[config.mk]
export PLATFORM = asap7
export DESIGN_NAME = seg7_scan_decoder
export DESIGN_NICKNAME = d
export VERILOG_FILES = /design/src/rtl/seg7_pkg.sv /design/src/rtl/seg7_glyph_decode.sv /design/src/rtl/seg7_scan_decoder.sv
export SDC_FILE = /design/constraint.sdc
export NUM_CORES = 1
export LEC_CHECK = 0
export BUFFER_PORTS_ARGS = -buffer_cell BUFx2_ASAP7_75t_R
export CAP_MARGIN = 25
export CORE_ASPECT_RATIO = 1.5
export CORE_MARGIN = 1
export CORE_UTILIZATION = 30
export CORNER = BC
export CTS_CLUSTER_SIZE = 10
export DETAILED_ROUTE_END_ITERATION = 12
export HOLD_SLACK_MARGIN = 8.0
export SKIP_CTS_REPAIR_TIMING = 1
export SYNTH_ARGS = -nofsm -noshare
export SYNTH_HDL_FRONTEND = slang
export SYNTH_SLANG_ARGS = --single-unit
[constraint.sdc]
# times in ps, capacitances in fF
create_clock -name reloj -period 350 [get_ports reloj]
set_clock_uncertainty 10 [all_clocks]
set_input_delay 52.5 -clock reloj [delete_from_list [all_inputs] [get_ports reloj]]
set_output_delay 52.5 -clock reloj [all_outputs]
set_load 2 [all_outputs]
[src/rtl/seg7_pkg.sv]
// Shared constants for the scanned 7-segment receive path:
// active-high gfedcba glyph patterns, scan FSM states and digit indices.
package seg7_pkg;

    localparam logic [6:0] SEG_0 = 7'h3F;
    localparam logic [6:0] SEG_1 = 7'h06;
    localparam logic [6:0] SEG_2 = 7'h5B;
    localparam logic [6:0] SEG_3 = 7'h4F;
    localparam logic [6:0] SEG_4 = 7'h66;
    localparam logic [6:0] SEG_5 = 7'h6D;
    localparam logic [6:0] SEG_6 = 7'h7D;
    localparam logic [6:0] SEG_7 = 7'h07;
    localparam logic [6:0] SEG_8 = 7'h7F;
    localparam logic [6:0] SEG_9 = 7'h6F;
    localparam logic [6:0] SEG_A = 7'h77;
    localparam logic [6:0] SEG_B = 7'h7C;
    localparam logic [6:0] SEG_C = 7'h39;
    localparam logic [6:0] SEG_D = 7'h5E;
    localparam logic [6:0] SEG_E = 7'h79;
    localparam logic [6:0] SEG_F = 7'h71;

    typedef enum logic [1:0] {IDLE, QUAL, HOLD} scan_state_t;

    localparam logic [1:0] D_UNIDAD   = 2'd0;
    localparam logic [1:0] D_DECENA   = 2'd1;
    localparam logic [1:0] D_CENTENA  = 2'd2;
    localparam logic [1:0] D_MILESIMA = 2'd3;

endpackage

[src/rtl/seg7_glyph_decode.sv]
// Combinational glyph decoder: active-high gfedcba pattern -> {legal, hex value}.
module seg7_glyph_decode
    import seg7_pkg::*;
(
    input  logic [6:0] i_seg,
    output logic       o_legal,
    output logic [3:0] o_value
);

    // Table lookup; anything outside the sixteen hex glyphs is illegal
    always_comb begin
        o_legal = 1'b1;
        o_value = 4'h0;
        case (i_seg)
            SEG_0:   o_value = 4'h0;
            SEG_1:   o_value = 4'h1;
            SEG_2:   o_value = 4'h2;
            SEG_3:   o_value = 4'h3;
            SEG_4:   o_value = 4'h4;
            SEG_5:   o_value = 4'h5;
            SEG_6:   o_value = 4'h6;
            SEG_7:   o_value = 4'h7;
            SEG_8:   o_value = 4'h8;
            SEG_9:   o_value = 4'h9;
            SEG_A:   o_value = 4'hA;
            SEG_B:   o_value = 4'hB;
            SEG_C:   o_value = 4'hC;
            SEG_D:   o_value = 4'hD;
            SEG_E:   o_value = 4'hE;
            SEG_F:   o_value = 4'hF;
            default: o_legal = 1'b0;
        endcase
    end

endmodule

[src/rtl/seg7_scan_decoder.sv]
// Receive-side decoder for a multiplexed 4-digit 7-segment bus: qualifies each
// (digit, pattern) pair for STABLE_CYCLES edges, captures it once, flags
// illegal glyphs and pulses frame_o when all four digits have been captured.
module seg7_scan_decoder
    import seg7_pkg::*;
#(
    parameter int STABLE_CYCLES  = 4,
    parameter bit AN_ACTIVE_LOW  = 1'b1,
    parameter bit SEG_ACTIVE_LOW = 1'b1
) (
    input  logic        reloj,
    input  logic        reset,
    input  logic [3:0]  an_i,
    input  logic [6:0]  seg_i,
    output logic [15:0] digits_o,
    output logic [3:0]  valid_o,
    output logic [3:0]  err_o,
    output logic        frame_o
);

    localparam int            CW      = $clog2(STABLE_CYCLES + 1);
    localparam logic [CW-1:0] CNT_MAX = CW'(STABLE_CYCLES);
    localparam logic [CW-1:0] CNT_ONE = CW'(1);

    logic [3:0]  w_an_n;
    logic [6:0]  w_seg_n;
    logic        w_has_idx;
    logic [1:0]  w_idx;
    logic        w_legal;
    logic [3:0]  w_value;
    logic        w_pair_same;
    logic        w_capture;
    logic [CW-1:0] w_cnt_inc;
    logic [CW-1:0] w_cnt_next;
    scan_state_t w_state_next;
    logic [3:0]  w_seen_next;

    scan_state_t r_state;
    logic [CW-1:0] r_cnt;
    logic [1:0]  r_idx;
    logic [6:0]  r_seg;
    logic [3:0]  r_seen;
    logic [15:0] r_digits;
    logic [3:0]  r_valid;
    logic [3:0]  r_err;
    logic        r_frame;

    assign w_an_n  = AN_ACTIVE_LOW  ? ~an_i  : an_i;
    assign w_seg_n = SEG_ACTIVE_LOW ? ~seg_i : seg_i;

    seg7_glyph_decode u_glyph (
        .i_seg   (w_seg_n),
        .o_legal (w_legal),
        .o_value (w_value)
    );

    // One-hot enable -> digit index; blanking or overlap yields no index
    always_comb begin
        w_has_idx = 1'b1;
        w_idx     = D_UNIDAD;
        case (w_an_n)
            4'b0001: w_idx = D_UNIDAD;
            4'b0010: w_idx = D_DECENA;
            4'b0100: w_idx = D_CENTENA;
            4'b1000: w_idx = D_MILESIMA;
            default: w_has_idx = 1'b0;
        endcase
    end

    assign w_pair_same = (w_idx == r_idx) && (w_seg_n == r_seg);
    assign w_cnt_inc   = (r_cnt == CNT_MAX) ? CNT_MAX : CW'(r_cnt + CNT_ONE);

    // Next state, stability count and capture strobe; a fresh pair starts at
    // count 1 and may capture immediately when STABLE_CYCLES is 1
    always_comb begin
        w_state_next = r_state;
        w_cnt_next   = r_cnt;
        w_capture    = 1'b0;
        if (!w_has_idx) begin
            w_state_next = IDLE;
            w_cnt_next   = '0;
        end else if ((r_state == QUAL) && w_pair_same) begin
            w_cnt_next = w_cnt_inc;
            if (w_cnt_inc == CNT_MAX) begin
                w_capture    = 1'b1;
                w_state_next = HOLD;
            end
        end else if ((r_state == HOLD) && w_pair_same) begin
            w_state_next = HOLD;
        end else begin
            w_cnt_next = CNT_ONE;
            if (CNT_ONE == CNT_MAX) begin
                w_capture    = 1'b1;
                w_state_next = HOLD;
            end else begin
                w_state_next = QUAL;
            end
        end
    end

    assign w_seen_next = r_seen | (w_capture ? (4'b0001 << w_idx) : 4'b0000);

    // FSM state, counter and last-seen pair
    always_ff @(posedge reloj) begin
        if (reset) begin
            r_state <= IDLE;
            r_cnt   <= '0;
        end else begin
            r_state <= w_state_next;
            r_cnt   <= w_cnt_next;
        end
        if (w_has_idx) begin
            r_idx <= w_idx;
            r_seg <= w_seg_n;
        end
    end

    // Capture registers, seen mask and one-cycle frame pulse
    always_ff @(posedge reloj) begin
        if (reset) begin
            r_digits <= '0;
            r_valid  <= '0;
            r_err    <= '0;
            r_seen   <= '0;
            r_frame  <= 1'b0;
        end else begin
            if (w_capture) begin
                if (w_legal) begin
                    r_digits[{w_idx, 2'b00} +: 4] <= w_value;
                    r_valid[w_idx]                <= 1'b1;
                    r_err[w_idx]                  <= 1'b0;
                end else begin
                    r_valid[w_idx] <= 1'b0;
                    r_err[w_idx]   <= 1'b1;
                end
            end
            if (w_seen_next == 4'hF) begin
                r_frame <= 1'b1;
                r_seen  <= 4'h0;
            end else begin
                r_frame <= 1'b0;
                r_seen  <= w_seen_next;
            end
        end
    end

    assign digits_o = r_digits;
    assign valid_o  = r_valid;
    assign err_o    = r_err;
    assign frame_o  = r_frame;

endmodule

; ---- Yosys cells after proc, flatten, opt, wreduce, memory -nomap -nowiden
; Cells that the tools add are included.
[word_totals]
memories = 0
rom_bits = 0
latchBits = 0
inputBits = 13
ramBits = 0
register_bits = 43
out_inout_bits = 25
[classes]
div = 0
bitwise_logic = 9
order_cmp = 2
add_sub_neg = 2
n_eq_ne = 29
n_shift = 3
reduce_logical = 9
mux = 20
mul = 0
[ops]
columns = operator, count
row1 = $eq A7 B7 Y1 const B, 12
row2 = $pmux W4 S15, 1
row3 = $bwmux W16, 1
row4 = $reduce_or A16 Y1, 1
row5 = $shift A4 B6 Y16 const A, 1
row6 = $shiftx A4 B6 Y16, 1
row7 = $eq A7 B3 Y1 const B, 2
row8 = $eq A7 B6 Y1 const B, 2
row9 = $mux W4, 3
row10 = $or A4 B4 Y4, 3
row11 = $mux W3, 3
row12 = $and A4 B4 Y4, 2
row13 = $eq A4 B4 Y1 const B, 2
row14 = $not A4 Y4, 2
row15 = $eq A7 B7 Y1, 1
row16 = $mux W1, 7
row17 = $not A7 Y7, 1
row18 = $eq A3 B3 Y1 const B, 2
row19 = $mux W2, 3
row20 = $neg A4 Y6, 1
row21 = $pmux W2 S3, 1
row22 = $eq A4 B1 Y1 const B, 1
row23 = $eq A4 B2 Y1 const B, 1
row24 = $eq A4 B3 Y1 const B, 1
row25 = other kinds (15), 19

; ---- Logic depth before layout (Yosys ltp)
; Gate-level depths: netlist of run 1.
[depth]
ltp_word = 12
ltp_mapped = 8
mapped_depth_nobuf = 6

; ---- Hierarchy
; From an unflattened synthesis of run 1, not the netlist that was laid out.
[hier_totals]
hier_cells = 319
hier_area_um2 = 39.453
[by_module_without_submodules]
columns = module, instances, cells_each, area_per_inst_um2
row1 = seg7_scan_decoder, 1, 266, 34.044
row2 = seg7_glyph_decode, 1, 53, 5.409

; ---- Least setup slack after synthesis of run 1
; Ideal clock, no wire load.
[synth_path]
path_kind = input -> register
from = in seg_i[3]
to = reg r_frame, in the netlist frame_o
setup_ps = 15.4
t_arrival_ps = 242.5
required_time_ps = 324.6
path_buffers = 2
setup_slack_ps = 82.1
cell_stages = 8
path_cell_list = BUFx3 > XOR2x2 > OR4x1 > OR2x2 > OR5x1 > BUFx6f > AOI22x1 > AND4x2
[synth_between]
elab_chain_len = 10
[synth_lines]
columns = element, line
row1 = start: declaration, seg7_scan_decoder.sv:14  ; input logic [6:0] seg_i,
row2 = $not A7 Y7, seg7_scan_decoder.sv:49  ; assign w_seg_n = SEG_ACTIVE_LOW ? ~seg_i : seg_i;
row3 = $eq A7 B7 Y1, seg7_scan_decoder.sv:70  ; assign w_pair_same = (w_idx == r_idx) && (w_seg_n == r_seg);
row4 = $logic_and A1 B1 Y1, seg7_scan_decoder.sv:70
row5 = $logic_and A1 B1 Y1, seg7_scan_decoder.sv:82  ; end else if ((r_state == QUAL) && w_pair_same) begin
row6 = $mux W1, seg7_scan_decoder.sv:82
row7 = $mux W1, seg7_scan_decoder.sv:79  ; if (!w_has_idx) begin
row8 = $mux W4, seg7_scan_decoder.sv:101  ; assign w_seen_next = r_seen | (w_capture ? (4'b0001 << w_idx) : 4'b0000);
row9 = $or A4 B4 Y4, seg7_scan_decoder.sv:101
row10 = $eq A4 B4 Y1, seg7_scan_decoder.sv:137  ; if (w_seen_next == 4'hF) begin
row11 = $mux W1, seg7_scan_decoder.sv:137
row12 = end signal: assignment, seg7_scan_decoder.sv:125  ; r_frame <= 1'b0;
row13 = end signal: assignment, seg7_scan_decoder.sv:138  ; r_frame <= 1'b1;
row14 = end signal: assignment, seg7_scan_decoder.sv:141  ; r_frame <= 1'b0;
row15 = end: declaration, seg7_scan_decoder.sv:46  ; logic r_frame;
; Every way passes these cells.
; A chain may end at the register's enable or synchronous reset.

; ---- Final worst setup path of run 1
[layout_path]
from = reg r_seg[5]
to = reg r_frame, in the netlist frame_o
[layout_between]
elab_chain_len = 9
[layout_lines]
columns = element, line
row1 = start: declaration, seg7_scan_decoder.sv:41  ; logic [6:0] r_seg;
row2 = start signal: assignment, seg7_scan_decoder.sv:114  ; r_seg <= w_seg_n;
row3 = $eq A7 B7 Y1, seg7_scan_decoder.sv:70
row4 = $logic_and A1 B1 Y1, seg7_scan_decoder.sv:70
row5 = $logic_and A1 B1 Y1, seg7_scan_decoder.sv:82
row6 = $mux W1, seg7_scan_decoder.sv:82
row7 = $mux W1, seg7_scan_decoder.sv:79
row8 = $mux W4, seg7_scan_decoder.sv:101
row9 = $or A4 B4 Y4, seg7_scan_decoder.sv:101
row10 = $eq A4 B4 Y1, seg7_scan_decoder.sv:137
row11 = $mux W1, seg7_scan_decoder.sv:137
; Every way passes these cells.

==> run_results.csv, run 1 <==
group,metric,value,unit
die,start_util,0.307,
timing,relSlewSlack,0.649,
hold_path,hp-class,"input pin to flop",
routing,vias,2748,
logic_synthesis,ys_seq_area_frac,0.317,
cts,tritoncts,"built",
routing,route.detailed.drc,0,
finish,area_delta_synth_final,12.5,%
timing,setup_viol,0,
finish,fin_area,44.5,um2
timing,worst_slew_pin_slew,112,ps
outcome,status,"finished, final reports clean",
placement,io_buffers,37,
global_routing,top_usage_layer,"M3",
die,rows,51,
die,core_area,129,um2
logic_synthesis,synthCells,302,
power_and_ir_drop,netSwitchingFraction,0.269,
routing,drt_iter0_markers,46,
global_routing,use_m2,0.0952,
logic_synthesis,synth-async-reset-ratio,0,
finish,antenna_cells,0,
routing,drt-pass1-iter-count,3,
timing,rsz0062_at_grt,"no",
finish,drive_gt1_frac,0.362,
logic_synthesis,ys_warn_count,1,
finish,mostFrequentLayoutCells,"DFFHQNx1 (43), INVx1 (39), BUFx2 (37)",
critical_path,critical_path_class,"flop to flop",
die,die_area,183,um2
cts,cts_sinks,43,
finish,layout.nets,341,
placement,gp_congestion,0.536,
global_routing,grt_pass1_vias,2664,
critical_path,crit_buf_inv,0,
routing,vias_per_cell,6.38,
global_routing,grt_pass1_wl,1.20,mm
logic_synthesis,syn_area,39.5,um2
power_and_ir_drop,peakVddDrop,2.06,mV
logic_synthesis,ys_ff_latch,43,
placement,placed_area,43.5,um2
logic_synthesis,synthDistinctLibCells,37,
die,fp.dieW,11.4,um
critical_path,crit_chain,"XOR2x2 -> OR4x1 -> OR2x2 -> OR5x1 -> AOI22x1 -> AND4x2",
critical_path,max_stage_delay,63,ps
global_routing,grt_use_total,0.0502,
critical_path,cp_max_fo,11,
global_routing,grt_max_degree,20,
critical_path,r2r_start,"r_seg[5]",
critical_path,startpoint_type,"flop",
critical_path,reg2reg_depth,6,
timing,tns,0,ps
timing,fin_crit_sh,0.742,
logic_synthesis,syn-num-nets,315,
hold_path,holdPathStages,2,
cts,clk_pin_slew,18,ps
cts,numCtsBuffers,5,
cts,htreeDepth,2,
routing,drt-total-wl,728,um
power_and_ir_drop,comb_power_share,0.193,
logic_synthesis,avgSynthCellArea,0.131,um2
cts,clkLatencyLatePin,43,ps
finish,fillers,629,
global_routing,m3_usage,0.112,
timing,holdWs,27.0,ps
critical_path,cp_slowest_cell,"OR5x1",
routing,antenna_left,0,
placement,dp_hpwl,583,um
hold_path,holdPathEnd,"err_o[3]",
finish,layout_commonest_cell,"DFFHQNx1",
global_routing,grt_overflow,0,
power_and_ir_drop,p_leak,26.7,nW
timing,hold_violations,0,
logic_synthesis,ys.flop_type,"DFFHQNx1",
power_and_ir_drop,p_per_area,9230,mW/mm2
timing,drv_slew,0,
global_routing,m4_usage,0.0123,
hold_path,hp-start,"reset",
critical_path,path_delay_family,"simple AND/OR/NAND/NOR gates",
critical_path,worstReg2RegEnd,"frame_o",
die,die_height,16.1,um
power_and_ir_drop,internal-power,0.300,mW
critical_path,crit_arrival,285,ps
timing,timing.fmax,3850,MHz
critical_path,r2r_slack,90,ps
timing,min_period,260,ps
cts,cts_root_buf,"BUFx4",
die,ioPinCount,38,
flow_run,drv_cap,0,
cts,clock_path_buffers,2,
power_and_ir_drop,power.share.clock,0.302,
critical_path,crit_path_end_kind,"flop",
power_and_ir_drop,switchingPower,0.110,mW
power_and_ir_drop,p_seq_frac,0.505,
routing,routedWlPerCell,1.69,um
critical_path,cp.required,375,ps
-- worst register-to-register path, stage delays in order (launching register included) --
cell and delay (ps):
DFFHQNx1 43, XOR2x2 23, OR4x1 33, OR2x2 25, OR5x1 63, AOI22x1 27, AND4x2 28
-- layout make-up --
class | count | area (um2) | share of cell area
Multi-Input combinational cell | 200 | 23.4 | 0.527
Clock buffer | 7 | 0.860 | 0.0194
Sequential cell | 43 | 12.5 | 0.282
Timing Repair Buffer | 39 | 2.87 | 0.0646
Inverter | 39 | 1.71 | 0.0384
Tap cell | 102 | 2.97 | 0.0669
Clock inverter | 1 | 0.0729 | 0.00164
-- state kept, by name, summed over array words and instances (netlist names) --
signal	cells
r_seg	7
digits_o	16
r_cnt	3
r_seen	4
valid_o	4
r_idx	2
err_o	4
r_state	2
frame_o	1
-- how the worst max path moves through the flow --
stage | startpoint | end | slack [ps] | cells after the start
after global placement | seg_i[5] | frame_o | 53 | 7
after CTS | r_seg[5] | frame_o | 89 | 6
final | r_seg[5] | frame_o | 90 | 6
after detailed placement | seg_i[5] | frame_o | 50 | 7
after global routing | r_seg[3] | digits_o[6] | 81 | 6
after floorplan | seg_i[3] | frame_o | 82 | 8
-- through the flow --
step                total power [mW]  worst slack [ps]  utilization  instances
detailed placement             0.293              49.8        0.338        423
finish                         0.410              90.3        0.346        431
global route                   0.422              81.1        0.346        431
global placement               0.293              52.7        0.338        423
CTS                            0.413              89.4        0.346        431
floorplan                      0.288              82.1            -        302
-- power groups by stage --
stage                     Clock [mW]  Sequential (mW)  Combinational, mW
after global routing           0.131            0.207             0.0829
after floorplan                    0            0.212             0.0768
after global placement             0            0.214             0.0788
after detailed placement           0            0.214             0.0791
final                          0.124            0.207             0.0793
after CTS                      0.126            0.207             0.0793
-- Yosys cell counts (4+ instances only) --
| cell | n | share of area |
|---|---|---|
| AOI211x1 | 11 | 0.049 |
| NOR2x1 | 12 | 0.027 |
| BUFx2 | 6 | 0.011 |
| AOI221x1 | 4 | 0.021 |
| AND3x1 | 12 | 0.027 |
| AOI21x1 | 4 | 0.012 |
| XOR2x2 | 11 | 0.045 |
| OR3x1 | 15 | 0.033 |
| INVx1 | 39 | 0.043 |
| OA21x2 | 17 | 0.044 |
| AOI22x1 | 4 | 0.015 |
| DFFHQNx1 | 43 | 0.32 |
| AO21x1 | 13 | 0.029 |
| NAND2x1 | 17 | 0.038 |
| OA211x2 | 15 | 0.044 |
| AND2x2 | 13 | 0.029 |
| AND4x1 | 8 | 0.021 |
| BUFx3 | 10 | 0.022 |
| OR4x1 | 7 | 0.018 |
| AND5x1 | 7 | 0.021 |
| AO211x2 | 6 | 0.035 |
-- per-layer routing --
layer  vias up  wire (um)
M7           -          0
M5           0         29
M4          28         42
M6           0          0
M1        1133          -
M3          97        397
M2        1490        259
-- logic make-up (layout without fill, tap and decap cells) --
kind of cell    count (synthesis)  count (layout)  synth area share
buf+inv                        59              86            0.0897
simple gates                  102             102             0.246
compound gates                 86              86             0.298
flops                          43              43             0.317
xor+xnor                       12              12            0.0487
No activity file was read; power rests on OpenSTA's default activity.
==> run 2: changes to the inputs <==
clock period = 250 ps   (was 350 ps; I/O delays follow)
==> run 2 against run 1 <==
Compared with the run above:
- critical path depth up 1
- combinational power up 64%
- final cell count up 8.6%
- setup slack worse by 74 ps
- sequential power up 39%
- register-to-register slack worse by 74 ps
- die area unchanged
- sequential cell count unchanged
- total power up 36%
- via count up 3.5%
- largest cell class unchanged
- largest power group unchanged
==> run_results.csv, run 2 (synthesis gave the netlist of run 1 again) <==
group,metric,value,unit
hold_path,hp-start,"an_i[2]",
critical_path,worstReg2RegEnd,"frame_o",
placement,io_buffers,37,
critical_path,path_delay_family,"simple AND/OR/NAND/NOR gates",
placement,gp_congestion,0.531,
timing,min_period,234,ps
finish,largest_reg_flops,16,
timing,timing.fmax,4270,MHz
power_and_ir_drop,finalPower,0.558,mW
global_routing,m4_usage,0.0127,
timing,relSlewSlack,0.807,
critical_path,cp.required,275,ps
cts,clock_path_buffers,2,
hold_path,holdPathEnd,"r_idx[1]",
cts,numCtsBuffers,5,
routing,drt_iter0_markers,54,
finish,area_delta_synth_final,21.6,%
cts,clk_pin_slew,19,ps
critical_path,crit_chain,"XOR2x2 -> OR4x1 -> OR2x2 -> OR4x1 -> BUFx6f -> AOI22x1 -> AND4x2",
timing,hold_violations,0,
die,ioPinCount,38,
critical_path,max_stage_delay,43,ps
die,die_height,16.1,um
global_routing,grt_pass1_vias,2814,
global_routing,grt_pass1_wl,1.27,mm
global_routing,grt_overflow,0,
finish,mostFrequentLayoutCells,"DFFHQNx1 (43), INVx1 (39), BUFx2 (38)",
routing,vias,2843,
critical_path,cp_max_fo,9,
die,die_area,183,um2
die,start_util,0.307,
routing,dr_wl_m3,424,um
global_routing,grt_use_total,0.0533,
power_and_ir_drop,peakVddDrop,2.79,mV
outcome,status,"finished, final reports clean",
global_routing,grt_max_degree,19,
critical_path,r2r_start,"r_seg[5]",
routing,drt-pass1-iter-count,4,
placement,placed_area,47.4,um2
global_routing,m3_usage,0.122,
timing,rsz0062_at_grt,"no",
critical_path,reg2reg_depth,7,
cts,htreeDepth,2,
timing,setup_viol,0,
critical_path,crit_arrival,259,ps
global_routing,top_usage_layer,"M3",
routing,route.detailed.drc,0,
critical_path,crit_top_cell,"OR4x1",
critical_path,cp_slowest_cell,"DFFHQNx1",
timing,holdWs,11.0,ps
critical_path,crit_path_end_kind,"flop",
global_routing,use_m2,0.103,
critical_path,critical_path_class,"flop to flop",
die,core_area,129,um2
timing,tns,0,ps
cts,tritoncts,"built",
timing,drv_slew,0,
finish,drive_gt1_frac,0.429,
power_and_ir_drop,p_per_area,11600,mW/mm2
hold_path,holdPathStages,3,
placement,place_inst,461,
finish,final_cell_count_no_fill,468,
die,rows,51,
routing,wl_m4,43,um
finish,fin_area,48.0,um2
hold_path,hp-class,"input pin to flop",
routing,routedWlPerCell,1.63,um
finish,fillers,635,
finish,layout.nets,379,
timing,worst_slew_pin_slew,61.8,ps
die,fp.dieW,11.4,um
flow_run,drv_cap,0,
routing,drt-total-wl,761,um
routing,antenna_left,0,
critical_path,startpoint_type,"flop",
finish,layout_commonest_cell,"DFFHQNx1",
placement,dp_hpwl,625,um
critical_path,crit_buf_inv,1,
critical_path,r2r_slack,16,ps
cts,cts_root_buf,"BUFx4",
routing,vias_per_cell,6.07,
cts,clkLatencyLatePin,43,ps
finish,antenna_cells,0,
routing,wl_m2,269,um
cts,cts_sinks,43,
power_and_ir_drop,p_leak,31.1,nW
timing,fin_crit_sh,0.936,
run 2: cell types whose count changed in the layout (fill, tap and decap cells not counted), sizes merged:
cell / previous run / this run
BUF: 46 / 83
run 2: where the power goes:
| part | leakage [nW] | switching (mW) | internal [mW] |
|---|---|---|---|
| logic | 23.7 | 0.0612 | 0.0691 |
| registers | 6.91 | 0.0107 | 0.278 |
| clock network | 0.473 | 0.0838 | 0.0554 |
| total | 31.1 | 0.156 | 0.402 |
run 2: layout make-up:
| cell class | instances | area, um2 | share of cell area |
|---|---|---|---|
| multi-input cells | 200 | 23.6 | 0.490 |
| flip-flops and latches | 43 | 12.5 | 0.261 |
| repair buffers | 77 | 6.60 | 0.137 |
| well taps | 102 | 2.97 | 0.0619 |
| inverters | 39 | 1.71 | 0.0355 |
| clock buffers | 6 | 0.583 | 0.0121 |
| clock inverters | 1 | 0.0729 | 0.00152 |
run 2: per-layer routing:
layer	part of all wire	vias up
M7	0	-
M6	0	0
M5	0.030	2
M4	0.057	26
M3	0.56	98
M2	0.35	1510
M1	-	1207
run 2: worst min-delay path, cell delays in order:
cell and delay (ps):
BUFx2 14, AND2x2 18, OAI22x1 7
run 2: through the flow:
stage                     setup slack [ps]  utilization
after global placement               -6.30        0.368
after global routing                  9.10        0.373
after CTS                             15.6        0.373
final                                 16.1        0.373
after detailed placement             -7.99        0.368
after floorplan                     -0.549            -
run 2: how the worst max path moves through the flow:
stage	start	to	slack, ps	cells after the start
3_3_place_gp	an_i[1]	frame_o	-6	7
4_1_cts	r_seg[5]	digits_o[4]	16	7
3_5_place_dp	an_i[1]	frame_o	-8	7
2_1_floorplan	an_i[3]	frame_o	-0.5	8
5_1_grt	r_seg[5]	digits_o[6]	9	7
6_report	r_seg[5]	frame_o	16	7
==> run 3: changes to the inputs <==
CORE_UTILIZATION = 59   (was 30)
PLACE_DENSITY = 0.82   (was unset)
SKIP_CTS_REPAIR_TIMING = unset   (was 1)
==> run 3 against run 2 <==
Compared with the run above:
- routed wire length shrank 9.2%
- sequential cell count is the same
- worst hold slack gained 3.4 ps
- non-clock buffer count shrank 3
- combinational power is essentially flat
- sequential share of layout area grew 0.38 points
- global-route usage grew 3.2 points
- clock-buffer cell count grew 2
- utilization grew 36 points
- final cell count shrank 6.8%
- largest cell class unchanged
- register-to-register slack is essentially flat
==> run_results.csv, run 3 (synthesis gave the netlist of run 1 again) <==
group,metric,value,unit
outcome,status,"finished, final reports clean",
routing,wl_m4,42,um
hold_path,hp-class,"input pin to flop",
die,die_height,12.0,um
cts,htreeDepth,2,
timing,min_period,235,ps
power_and_ir_drop,power.share.clock,0.324,
critical_path,cp_max_fo,10,
routing,routedWlPerCell,1.58,um
global_routing,grt_pass1_wl,1.19,mm
routing,drt_iter0_markers,28,
die,core_area,64.6,um2
die,fp.dieW,8.68,um
timing,setup_viol,0,
placement,io_buffers,37,
timing,tns,0,ps
cts,clk_pin_slew,28,ps
timing,hold_violations,0,
flow_run,drv_cap,0,
timing,relSlewSlack,0.737,
cts,ctsHoldBuffers,0,
power_and_ir_drop,p_leak,31.4,nW
timing,fin_crit_sh,0.940,
routing,drt-pass1-iter-count,3,
routing,top_layer,"M5",
finish,antenna_cells,0,
critical_path,startpoint_type,"flop",
cts,clock_path_buffers,2,
cts,numCtsBuffers,5,
power_and_ir_drop,switchingPower,0.160,mW
power_and_ir_drop,p_per_area,13100,mW/mm2
critical_path,crit_arrival,258,ps
die,rows,36,
power_and_ir_drop,internal-power,0.459,mW
cts,cts_root_buf,"BUFx2",
power_and_ir_drop,netSwitchingFraction,0.258,
power_and_ir_drop,comb_power_share,0.210,
placement,gp_congestion,0.536,
timing,holdWs,14.4,ps
finish,mostFrequentLayoutCells,"BUFx2 (43), DFFHQNx1 (43), INVx1 (39)",
power_and_ir_drop,peakVddDrop,3.87,mV
timing,worst_slew_pin_slew,84.2,ps
power_and_ir_drop,p_seq_frac,0.465,
die,die_area,104,um2
die,start_util,0.612,
timing,drv_slew,0,
cts,ctsResizeCount,0,
cts,cts_sinks,43,
routing,wl_m2,226,um
cts,clkLatencyLatePin,41,ps
die,ioPinCount,38,
critical_path,cp_slowest_cell,"DFFHQNx1",
critical_path,cp.required,273,ps
finish,layout.nets,376,
critical_path,crit_path_end_kind,"flop",
global_routing,grt_max_degree,20,
finish,drive_gt1_frac,0.426,
routing,drt-total-wl,691,um
global_routing,grt_pass1_vias,2842,
routing,dr_wl_m3,398,um
timing,postLayoutSetupSlackWorst,15.1,ps
routing,vias,2887,
global_routing,grt_overflow,0,
routing,route.detailed.drc,0,
critical_path,critical_path_class,"flop to flop",
routing,antenna_left,0,
critical_path,crit_top_cell,"OR4x1",
critical_path,max_stage_delay,46,ps
global_routing,grt_use_total,0.0853,
timing,rsz0062_at_grt,"no",
finish,largest_reg_flops,16,
critical_path,crit_chain,"XOR2x2 -> OR4x1 -> OR2x2 -> OR4x1 -> BUFx6f -> AOI22x1 -> AND4x2",
placement,dp_hpwl,567,um
finish,area_delta_synth_final,19.9,%
timing,timing.fmax,4260,MHz
cts,tritoncts,"built",
cts,cts_setup_buffers,0,
routing,vias_per_cell,6.62,
placement,post-place-ws,-7.70,ps
-- run 3: cell count changes in the layout (fill, tap and decap cells not counted), sizes merged --
cell and delta:
BUF -1, INV -1
-- run 3: final timing paths --
path,endpoint,cells after the start,slack (ps),from
worst max register to register,frame_o,7,15,r_seg[5]
worst max-delay path,frame_o,7,15,r_seg[5]
worst min register to register,err_o[1],1,32,err_o[1]
worst min-delay path,r_idx[1],3,14,an_i[3]
-- run 3: routing by layer --
metal	track usage	vias up
M6	0	0
M1	-	1202
M4	0.0230	27
M2	0.152	1539
M7	0	-
M3	0.202	119
M5	0.0313	0
-- run 3: worst max-delay path: cells and delay by family (launching register included) --
| family | cells | cell delay [ps] |
|---|---|---|
| simple gates | 4 | 111 |
| flops | 1 | 46 |
| xor+xnor | 1 | 23 |
| buf+inv | 1 | 18 |
| compound gates | 1 | 17 |
-- run 3: area by class of cell --
cell class	instances	area, um2
well taps	72	2.10
multi-input cells	200	23.6
repair buffers	74	6.34
clock buffers	8	1.11
flip-flops and latches	43	12.5
inverters	39	1.71
fillers	355	17.2
-- run 3: through the flow --
stage | std cells | area [um2] | util | total power [mW]
after floorplan | 302 | 39.7 | - | 0.404
after global placement | 428 | 46.2 | 0.716 | 0.426
after detailed placement | 428 | 46.2 | 0.716 | 0.428
after CTS | 436 | 47.4 | 0.734 | 0.619
after global routing | 436 | 47.4 | 0.734 | 0.632
final | 436 | 47.4 | 0.734 | 0.619
-- run 3: power groups by stage --
stage          Combinational (mW)  Clock, mW  Sequential (mW)
3_5_place_dp                0.129          0            0.298
6_report                    0.130      0.201            0.288
4_1_cts                     0.130      0.201            0.288
2_1_floorplan               0.108          0            0.296
3_3_place_gp                0.128          0            0.298
5_1_grt                     0.135      0.209            0.289
